File: src/rtl/dual_lane_mac.sv
// Two-lane signed MAC: each frame sums N_TAPS products of a shared sample with per-lane coefficients.
// Latency: result pair one cycle after the last tap is accepted; done one cycle after the final result.
module dual_lane_mac #(
    parameter int IN_W     = 8,
    parameter int OUT_W    = 18,
    parameter int N_TAPS   = 8,
    parameter int N_GROUPS = 8
) (
    input  logic             clk,
    input  logic             reset_n,
    input  logic             start,
    input  logic [IN_W-1:0]  a_in,
    input  logic [IN_W-1:0]  b1_in,
    input  logic [IN_W-1:0]  b2_in,
    input  logic             in_valid,
    output logic             in_ready,
    output logic [OUT_W-1:0] data1,
    output logic [OUT_W-1:0] data2,
    output logic             valid_out,
    output logic             done
);

    localparam int PROD_W = 2 * IN_W;
    localparam int ACC_W  = PROD_W + $clog2(N_TAPS);
    localparam int SAT_W  = ((ACC_W > OUT_W) ? ACC_W : OUT_W) + 1;
    localparam int TAP_W  = $clog2(N_TAPS);
    localparam int GRP_W  = (N_GROUPS > 1) ? $clog2(N_GROUPS) : 1;

    localparam logic [SAT_W-1:0] SAT_MAX = {{(SAT_W-OUT_W+1){1'b0}}, {(OUT_W-1){1'b1}}};
    localparam logic [SAT_W-1:0] SAT_MIN = {{(SAT_W-OUT_W+1){1'b1}}, {(OUT_W-1){1'b0}}};

    typedef enum logic [1:0] {IDLE, ACCUM, DONE} state_t;

    state_t             state_q, state_d;
    logic [ACC_W-1:0]   acc1_q, acc1_d, acc2_q, acc2_d;
    logic [TAP_W-1:0]   tap_q, tap_d;
    logic [GRP_W-1:0]   grp_q, grp_d;
    logic [OUT_W-1:0]   data1_q, data1_d, data2_q, data2_d;
    logic               valid_out_q, valid_out_d;
    logic               done_q, done_d;
    logic               in_ready_q, in_ready_d;

    logic [PROD_W-1:0]  a_ext, b1_ext, b2_ext, p1, p2;
    logic [ACC_W-1:0]   sum1, sum2;

    // Sign-extend to a width that cannot overflow, then clamp into OUT_W.
    function automatic logic [OUT_W-1:0] sat(input logic [ACC_W-1:0] v);
        logic [SAT_W-1:0] ext;
        ext = {{(SAT_W-ACC_W){v[ACC_W-1]}}, v};
        if ($signed(ext) > $signed(SAT_MAX)) begin
            sat = SAT_MAX[OUT_W-1:0];
        end else if ($signed(ext) < $signed(SAT_MIN)) begin
            sat = SAT_MIN[OUT_W-1:0];
        end else begin
            sat = ext[OUT_W-1:0];
        end
    endfunction

    always_comb begin
        a_ext  = {{IN_W{a_in[IN_W-1]}}, a_in};
        b1_ext = {{IN_W{b1_in[IN_W-1]}}, b1_in};
        b2_ext = {{IN_W{b2_in[IN_W-1]}}, b2_in};
        p1     = a_ext * b1_ext;
        p2     = a_ext * b2_ext;
        sum1   = acc1_q + {{(ACC_W-PROD_W){p1[PROD_W-1]}}, p1};
        sum2   = acc2_q + {{(ACC_W-PROD_W){p2[PROD_W-1]}}, p2};

        state_d     = state_q;
        acc1_d      = acc1_q;
        acc2_d      = acc2_q;
        tap_d       = tap_q;
        grp_d       = grp_q;
        data1_d     = data1_q;
        data2_d     = data2_q;
        valid_out_d = 1'b0;
        done_d      = 1'b0;

        case (state_q)
            IDLE: begin
                // The done pulse is visible while already back in IDLE; a start
                // seen alongside it belongs to the finished run and is dropped.
                if (start && !done_q) begin
                    acc1_d  = '0;
                    acc2_d  = '0;
                    tap_d   = '0;
                    grp_d   = '0;
                    state_d = ACCUM;
                end
            end
            ACCUM: begin
                if (in_valid) begin
                    if (tap_q == TAP_W'(N_TAPS - 1)) begin
                        data1_d     = sat(sum1);
                        data2_d     = sat(sum2);
                        valid_out_d = 1'b1;
                        acc1_d      = '0;
                        acc2_d      = '0;
                        tap_d       = '0;
                        grp_d       = grp_q + 1'b1;
                        if (grp_q == GRP_W'(N_GROUPS - 1)) begin
                            state_d = DONE;
                        end
                    end else begin
                        acc1_d = sum1;
                        acc2_d = sum2;
                        tap_d  = tap_q + 1'b1;
                    end
                end
            end
            DONE: begin
                done_d  = 1'b1;
                state_d = IDLE;
            end
            default: state_d = IDLE;
        endcase

        in_ready_d = (state_d == ACCUM);
    end

    always_ff @(posedge clk) begin
        if (!reset_n) begin
            state_q     <= IDLE;
            acc1_q      <= '0;
            acc2_q      <= '0;
            tap_q       <= '0;
            grp_q       <= '0;
            data1_q     <= '0;
            data2_q     <= '0;
            valid_out_q <= 1'b0;
            done_q      <= 1'b0;
            in_ready_q  <= 1'b0;
        end else begin
            state_q     <= state_d;
            acc1_q      <= acc1_d;
            acc2_q      <= acc2_d;
            tap_q       <= tap_d;
            grp_q       <= grp_d;
            data1_q     <= data1_d;
            data2_q     <= data2_d;
            valid_out_q <= valid_out_d;
            done_q      <= done_d;
            in_ready_q  <= in_ready_d;
        end
    end

    assign in_ready  = in_ready_q;
    assign data1     = data1_q;
    assign data2     = data2_q;
    assign valid_out = valid_out_q;
    assign done      = done_q;

endmodule

File: config.mk
export PLATFORM = asap7
export DESIGN_NAME = dual_lane_mac
export DESIGN_NICKNAME = d
export VERILOG_FILES = /design/src/rtl/dual_lane_mac.sv
export SDC_FILE = /design/constraint.sdc
export NUM_CORES = 1
export LEC_CHECK = 0
export BUFFER_PORTS_ARGS = -buffer_cell BUFx2_ASAP7_75t_R
export CORE_UTILIZATION = 60
export CORNER = WC
export DETAILED_ROUTE_END_ITERATION = 12
export PLACE_DENSITY = 0.81
export SETUP_SLACK_MARGIN = 20.0
export SYNTH_ARGS = -nofsm -noshare
export SYNTH_HDL_FRONTEND = slang
export SYNTH_SLANG_ARGS = --single-unit
File: constraint.sdc
# times in ps, capacitances in fF
create_clock -name clk -period 1820 [get_ports clk]
set_clock_uncertainty 5 [all_clocks]
set_input_delay 91 -clock clk [delete_from_list [all_inputs] [get_ports clk]]
set_output_delay 91 -clock clk [all_outputs]
set_load 3 [all_outputs]
# Word-level counts from Yosys, hierarchy flattened
# Cells that the tools add are included.
dict set report totals {
  output_inout_bits 39
  wordCells 61
  regBits 85
  input_bits 28
}
dict set report op_classes {
  n_mul 2
  magnitude_cmp 4
  n_reduce_logical 8
  muxes 25
  eq_ne 8
  add_sub_neg 4
}
# op count
set op_table {}
lappend op_table {{two-way mux 19 bit} 5}
lappend op_table {{case mux 19 bit (2 select lines)} 2}
lappend op_table {{two-way mux 18 bit} 4}
lappend op_table {{adder 19 bit} 2}
lappend op_table {{greater-than comparator 19 x 18 -> 1 bit (second input constant)} 2}
lappend op_table {{< comparator 19 x 18 -> 1 bit (second input constant)} 2}
lappend op_table {{multiplier 8 x 8 -> 16 bit} 2}
lappend op_table {{two-way mux 3 bit} 5}
lappend op_table {{case mux 3 bit (2 select lines)} 2}
lappend op_table {{AND reduction 3 bit} 3}
lappend op_table {{two-way mux 2 bit} 4}
lappend op_table {{adder 3 x 1 -> 3 bit (second input constant)} 2}
lappend op_table {{equality test 3 bit (second input constant)} 2}
lappend op_table {{!= test 2 bit (second input constant)} 3}
lappend op_table {{equality test 2 x 1 -> 1 bit (second input constant)} 2}
lappend op_table {{case mux 2 bit (2 select lines)} 1}
lappend op_table {{AND reduction 4 bit} 1}
lappend op_table {{equality test 2 bit (second input constant)} 1}
lappend op_table {{zero test 2 bit} 1}
lappend op_table {{two-way mux 1 bit} 2}
lappend op_table {{nonzero test 2 bit} 1}
lappend op_table {{logical AND 1 bit} 1}
lappend op_table {{zero test 1 bit} 1}

# Logic depth before layout (Yosys ltp)
# Gate-level depths: netlist of run 1.
dict set report logic_depth {
  word_depth 6
  mapped_depth 26
  depth_no_buf 22
}

# Worst setup path after synthesis of run 1
# No wires, ideal clock.
dict set report synth_timing {
  kind {input-to-reg}
  from {in a_in[0]}
  to {reg data2_q[10], in the netlist data2[10]}
  cell_stages 25
  path_slack_ps 402.5
  arrival_ps 1403.4
  setup_ps 9.2
  t_required_ps 1805.8
  n_path_buf 3
  path_cell_list {BUFx2 BUFx2 AND2x2 FAx1 INVx1 FAx1 XOR2x2 FAx1 INVx1 FAx1 INVx1 FAx1 INVx1 MAJx2 MAJx2 OA211x2 OA211x2 OA211x2 OA21x2 MAJx2 AND5x1 OR3x2 BUFx6f OA211x2 OA21x2}
}
dict set report synth_via {
  elab_chain_cells 5
  word_cells_on_any_way 6
  classes_between {add/sub: 1; mul: 1; order compare: 2; mux: 2}
}
# item line
set synth_lines {}
lappend synth_lines {{from (decl)} 12} ;# input logic [IN_W-1:0] a_in,
lappend synth_lines {{multiplier 8 x 8 -> 16 bit *} 64} ;# p2 = a_ext * b2_ext;
lappend synth_lines {{adder 19 bit *} 66} ;# sum2 = acc2_q + {{(ACC_W-PROD_W){p2[PROD_W-1]}}, p2};
lappend synth_lines {{< comparator 19 x 18 -> 1 bit} 52} ;# end else if ($signed(ext) < $signed(SAT_MIN)) begin
lappend synth_lines {{two-way mux 18 bit} 52}
lappend synth_lines {{two-way mux 18 bit *} 50} ;# if ($signed(ext) > $signed(SAT_MAX)) begin
lappend synth_lines {{to (signal assigned)} 139} ;# data2_q <= data2_d;
lappend synth_lines {{to (decl)} 38} ;# logic [OUT_W-1:0] data1_q, data1_d, data2_q, data2_d;
# Every way passes the cells marked *; elsewhere a longest branch is shown, timed or not.
# A chain may end at the register's enable or synchronous reset.

# Final worst setup path of run 1
dict set report layout_timing {
  from {in a_in[7]}
  to {reg data2_q[16], in the netlist data2[16]}
}
# Same word-level chain as after synthesis.

==> results of run 1 <==
## state kept, by name, indices dropped and copies added, names as in the netlist, 3 cells and up
register / flops
tap_q: 3
data1: 18
grp_q: 3
acc1_q: 19
acc2_q: 19
data2: 18
## metal layers
metal	up-vias	routed length [microns]
M3	596	1310
M5	0	28
M7	-	0
M2	5864	1000
M6	0	0
M1	4020	-
M4	27	288
## stage by stage
step | instance area (sq um) | power [mW] | util (%) | setup slack (ps)
6_report | 158 | 0.503 | 62.1 | 428
5_1_grt | 158 | 0.524 | 62.1 | 371
4_1_cts | 158 | 0.503 | 62.1 | 437
3_5_place_dp | 156 | 0.471 | 61.2 | 335
3_3_place_gp | 156 | 0.465 | 61.2 | 360
2_1_floorplan | 155 | 0.451 | - | 402
## worst register-to-register path, delay by kind of cell (launching register included)
kind                       cells  stage delay (ps)
AOI/OAI and AO/OA              6              249
adders and majority gates      8              368
buffers and inverters          5              152
DFF                            1               82
and+or+nand+nor                3              186
## layout make-up
cell class | count | area [sq um] | share of cell area (%)
multi-input cells | 913 | 113 | 71.3
flip-flops and latches | 84 | 24.5 | 15.5
inverters | 221 | 9.68 | 6.12
repair buffers | 72 | 5.26 | 3.33
well taps | 118 | 3.44 | 2.17
clock buffers | 12 | 1.87 | 1.18
clock inverters | 4 | 0.612 | 0.387
## worst max path at each step
stage                     startpoint         to  depth (start not counted)
after floorplan              a_in[0]  data2[10]                         25
after global placement       a_in[1]  data1[15]                         22
after detailed placement     a_in[7]  data2[12]                         21
after CTS                    a_in[7]  data2[16]                         21
after global routing         a_in[7]   data2[3]                         21
final                        a_in[7]  data2[16]                         21
## cells in the final DEF (no fill, tap or decap), types with 18 or more instances in the layout
cell | Yosys | routed
OA211x2 | 35 | 35
AND2x2 | 154 | 154
NAND2x1 | 60 | 60
XNOR2x2 | 98 | 98
AND3x1 | 18 | 18
OA21x2 | 90 | 90
AO32x1 | 40 | 40
AO21x1 | 46 | 46
OR2x2 | 27 | 27
BUFx2 | 72 | 72
NOR2x1 | 25 | 25
MAJx2 | 50 | 50
DFFHQNx1 | 84 | 84
OAI21x1 | 20 | 20
AND4x1 | 22 | 22
FAx1 | 103 | 103
INVx1 | 220 | 220
## cells by family (layout without fill, tap and decap cells)
group / Yosys count / count (layout) / share of synthesized area (%)
DFF: 84 / 84 / 15.8
buffers and inverters: 311 / 309 / 11.3
AOI/OAI and AO/OA: 292 / 292 / 21.9
xor gates and xnor gates: 123 / 123 / 12.8
and+or+nand+nor: 345 / 345 / 20.3
adders and majority gates: 153 / 153 / 17.8
## where the power goes
| group | internal (mW) | switching, mW | leakage, nW | total (mW) |
|---|---|---|---|---|
| clock network | 0.0171 | 0.0161 | 42.4 | 0.0333 |
| logic | 0.212 | 0.203 | 1580 | 0.417 |
| registers | 0.0490 | 0.00401 | 213 | 0.0532 |
| total | 0.278 | 0.223 | 1840 | 0.503 |
==> impl_results.md, run 1 <==
- Status: finished clean
- Hold Crit Class: input pin to register
- Vias in the first global route: between 9000 and 10000
- Worst path max stage delay: 221 ps
- Leakage: 1840 nW
- Seq cells post-synth: 84
- GR Layer Usage M3: approximately 20%
- Row cnt: slightly below 60
- Post-synthesis sequential area ratio: 15.8%
- R2R cell count: 22
- H-tree Lvls: 3
- Clk sinks: 84
- Hold Path End: done
- Synthesized instance count: 1308
- Top-area cell type share of the netlist area: 15.8%
- Worst Path Arrival: 1460 ps
- Remaining Overflow, GRT: 0
- CP required: 1888 ps
- Critical Path End Type: register
- Max Transition Viols Final: 0
- Async SR Flop Fraction: 0%
- Clock latency on the worst-skew pair: about 96 ps
- FILL cells: 1382
- Inserted Diodes: 0
- Crit-path max FO: 34
- Die span in y: about 18 microns
- CP Cell Sequence: BUFx2, AND2x2, FAx1, INVx1, FAx1, INVx1, FAx1, INVx1, FAx1, AND2x2, OA211x2, OR3x1, AND5x1, OA21x2, AO221x1, OA211x2, AOI221x1, AO211x2, AND2x2, OA211x2, OA21x2
- All-Layer GR Usage: roughly a tenth
- Horiz. Die Dim: roughly 18 microns
- Slowest CP cell: FAx1
- Syn Nets: approximately 1400
- Max-cap viol count: 0
- Final instance count without filler cells: between 1000 and 1500
- Endpoints failing setup: 0
- Reg-to-reg setup timing slack: approximately 760 ps
- DR DRC count: 0
- Nets: around 1400
- Hold_buf cts: 0
- Routed via count: approximately 11000
- WL/cell: 1.84 microns
- First-pass GRT wire length: roughly 4500 microns
- Synth top cells by count: INVx1, AND2x2, FAx1, XNOR2x2, OA21x2
- Peak Freq: 719 MHz
- Top cells by area, synth: DFFHQNx1, FAx1, XNOR2x2
- Fin crit share: between 70 and 80%
- Final Hold Viols: 0
- CTS Buffer Depth: 2
- Setup TNS: 0 ps
- CTS resizes: 0
- CTS tree: built
- Syn Area/Cell: 0.118 sq um
- Minimum hold slack: ~79 ps
- Antenna-violating nets left: 0
- DRT Wirelength: roughly 2600 microns
- Critical path's top delay family: adder cells
- DRT iter0 DRCs: about 320
- FF-to-FF Start: acc1_q[0]
- DP Wirelength: around 2000 microns
- Buf/Inv on CP: 4
- Post-CTS Setup Bufs: 0
- Root buffer cell: BUFx4
- Yosys warns: 1
- DRT Pass-1 Iters: 4
- Gr busiest metal: M2
- Synthesis-to-finish area growth: 2.19%
- Fin crit period: about 1400 ps
- Clock-pin slew on the worst setup and hold paths: a little over 40 ps
- Vias/cell: ~7.4
- CTS buffer count: 9
- CORE AREA: 255 sq um
- Hold path depth: 2
- Least-Margin Pin Slew: 283 ps
- Largest area contributor in the netlist: DFFHQNx1
- Hold_sp: reset_n
- DIE AREA: 326 sq um
- M2 usage: 25.1%
- M4 usage: under 10%
- Pwr Density: approximately 3200 mW/mm^2
- Yosys cell types: between 40 and 50
- CP most frequent cell: FAx1
- Placed Cells: roughly 1400
- Most common cell in the netlist: INVx1
- Routability Congestion: 0.580
- Layout cell share with drive strength beyond 1: ~44%
- Largest net degree at the start of global routing: 49
- Main synth FF type: DFFHQNx1
- Starting Density: approximately three fifths
- RSZ-0062 raised after global routing: false
- Worst setup SP type: input pin
- Worst reg2reg endpoint: data1[15]
- Max-slew headroom: ~11%
- Buffers on Ports: between 60 and 70
- Setup CP Type: input pin to register
- Number of I/O pins: 67
- VDD IR max: 1.87 mV
- Mapped Area: about 150 sq um
No activity file was read; power rests on OpenSTA's default activity.
==> run 2: changes to the inputs <==
Settings changed: ABC_AREA set to 1, PLACE_DENSITY 0.81 to 0.8.
Clock period 1820 ps to 1460 ps, I/O delays scaled along.
==> run 2 against run 1 <==
  * Clock-buffer cell count decreased by 1
  * Combinational power rose by 23%
  * Hold slack worse by 37 ps
  * Die area rose by 4.2%
  * Flip-flop and latch count unchanged
  * Non-clock buffer count rose by 8
  * Via count increased by 1.4%
  * Critical path type unchanged
  * Routed wire length down 2.6%
==> impl_results.md, run 2 <==
- Routed via count: roughly 11000
- Routability Congestion: ~0.56
- Hold Crit Class: input pin to register
- Synthesis-to-finish area growth: 3.26%
- Worst path max stage delay: around 100 ps
- Largest area contributor in the netlist: DFFHQNx1
- Crit-path max FO: 17
- DIE AREA: around 340 sq um
- Fin crit share: around nine tenths
- Remaining Overflow, GRT: 0
- PnR Total Power: 0.617 mW
- Slowest CP cell: FAx1
- Syn Nets: 1595
- Hold_buf cts: 0
- Synthesized instance count: 1464
- Top cells by area, synth: DFFHQNx1, FAx1, NAND2x1
- Vias/cell: ~6.6
- Most common cell in the netlist: INVx1
- Most frequent cells in the layout: INVx1, NAND2x1, AND2x2
- Yosys warns: 1
- DP Wirelength: 2150 microns
- DRT Pass-1 Iters: 6
- Synth top cells by count: INVx1, NAND2x1, AND2x2, AOI21x1, NOR2x1
- DRT Wirelength: around 2600 microns
- CTS tree: built
- M4 Wirelength: 225 microns
- Starting Density: between 60 and 70%
- M3 wire len: 1240 microns
- Final instance count without filler cells: 1612
- Async SR Flop Fraction: 0%
- H-tree Lvls: 3
- WL/cell: between 1.5 and 2 microns
- Mapped Area: 162 sq um
- Setup TNS: 0 ps
- Least-Margin Pin Slew: 288 ps
- Clock-pin slew on the worst setup and hold paths: approximately 39 ps
- Commonest non-fill, non-tap cell in the layout: INVx1
- Main synth FF type: DFFHQNx1
- All-Layer GR Usage: about a tenth
- Largest net degree at the start of global routing: 33
- Buffers on Ports: 66
- Row cnt: 60
- Seq cells post-synth: 84
- Max-cap viol count: 0
- Setup CP Type: input pin to register
- Final Hold Viols: 0
- DRT M2 WL: roughly 1100 microns
- Horiz. Die Dim: about 18 microns
- CP most frequent cell: INVx1
- Max Transition Viols Final: 0
- Status: finished clean
- Post-synthesis sequential area ratio: 15.1%
- Leakage: roughly 1800 nW
- Die span in y: 18.4 microns
- Root buffer cell: BUFx4
- Antenna-violating nets left: 0
- Inserted Diodes: 0
- Clock latency on the worst-skew pair: 95 ps
- CORE AREA: approximately 270 sq um
- Max-slew headroom: between 9 and 10%
- Critical Path End Type: register
- DR DRC count: 0
- Top flop regs: acc1_q: 19 flops, acc2_q: 19 flops
- VDD IR max: approximately 2.2 mV
- Worst Path Arrival: 1345 ps
- Placed Cells: roughly 1600
- Number of I/O pins: 67
- Pwr Density: about 3700 mW/mm^2
- Nets: 1619
- Minimum hold slack: ~43 ps
- Post-CTS Setup Bufs: 0
- First-pass GRT wire length: roughly 4500 microns
- Clk sinks: 84
- Top-area cell type share of the netlist area: 15.1%
- CTS Buffer Depth: 2
- Core Util, Final: a little over three fifths
- CTS resizes: 0
- CP required: around 1500 ps
- Worst setup SP type: input pin
- Syn Area/Cell: around 0.11 sq um
- Fin crit period: approximately 1300 ps
- RSZ-0062 raised after global routing: false
- Yosys cell types: 40
- Peak Freq: 777 MHz
- CTS buffer count: 9
- FILL cells: about 1500
- DRT iter0 DRCs: 287
- Vias in the first global route: 10299
- Layout cell share with drive strength beyond 1: 26.2%
- Endpoints failing setup: 0
-- run 2: kinds of logic (layout without fill, tap and decap cells) --
logic type / Yosys count / in the layout / share of synthesized area [%]
AOI/OAI and AO/OA: 299 / 299 / 20.7
xor gates and xnor gates: 90 / 90 / 8.92
adders and majority gates: 106 / 106 / 13.2
buffers and inverters: 370 / 398 / 12.0
DFF: 84 / 84 / 15.1
and+or+nand+nor: 515 / 515 / 30.0
-- run 2: metrics by stage --
step,instance area [sq um],worst slack [ps]
finish,167,174
global route,167,100
CTS,167,169
detailed placement,166,73.5
global placement,166,105
floorplan,162,159
-- run 2: final timing paths --
| path | start | cells past startpoint | end | slack, ps |
|---|---|---|---|---|
| hold / removal | in_valid | 4 | in_ready | 43 |
| hold reg to reg | tap_q[1] | 1 | tap_q[1] | 82 |
| setup reg to reg | acc1_q[0] | 25 | data1[0] | 478 |
| setup / recovery | a_in[7] | 31 | data1[0] | 174 |
-- run 2: per-layer routing --
metal,up-vias,GRT usage (%),part of all wire (%)
M4,24,1.77,8.8
M5,0,1.19,1.2
M1,4285,-,-
M3,460,18.7,48
M6,0,0,0
M2,5882,24.8,42
M7,-,0,0
-- run 2: worst max-delay path: cells and delay by family --
| kind | cells | cell delay (ps) |
|---|---|---|
| AOI/OAI and AO/OA | 10 | 360 |
| and+or+nand+nor | 11 | 349 |
| buffers and inverters | 7 | 313 |
| adders and majority gates | 3 | 235 |
-- run 2: cell type report --
cell class                      count  area (sq um)  share of cell area (%)
Multi-Input combinational cell   1010           118                    70.6
Clock inverter                      4         0.350                   0.209
Clock buffer                       11          1.56                   0.931
Tap cell                          120          3.50                    2.09
Timing Repair Buffer               80          5.89                    3.52
Sequential cell                    84          24.5                    14.6
Inverter                          303          13.5                    8.04
-- run 2: power by group --
group,internal [mW],switching [mW]
Clock,0.0175,0.0195
Combinational,0.215,0.296
Sequential,0.0635,0.00331
Total,0.296,0.319
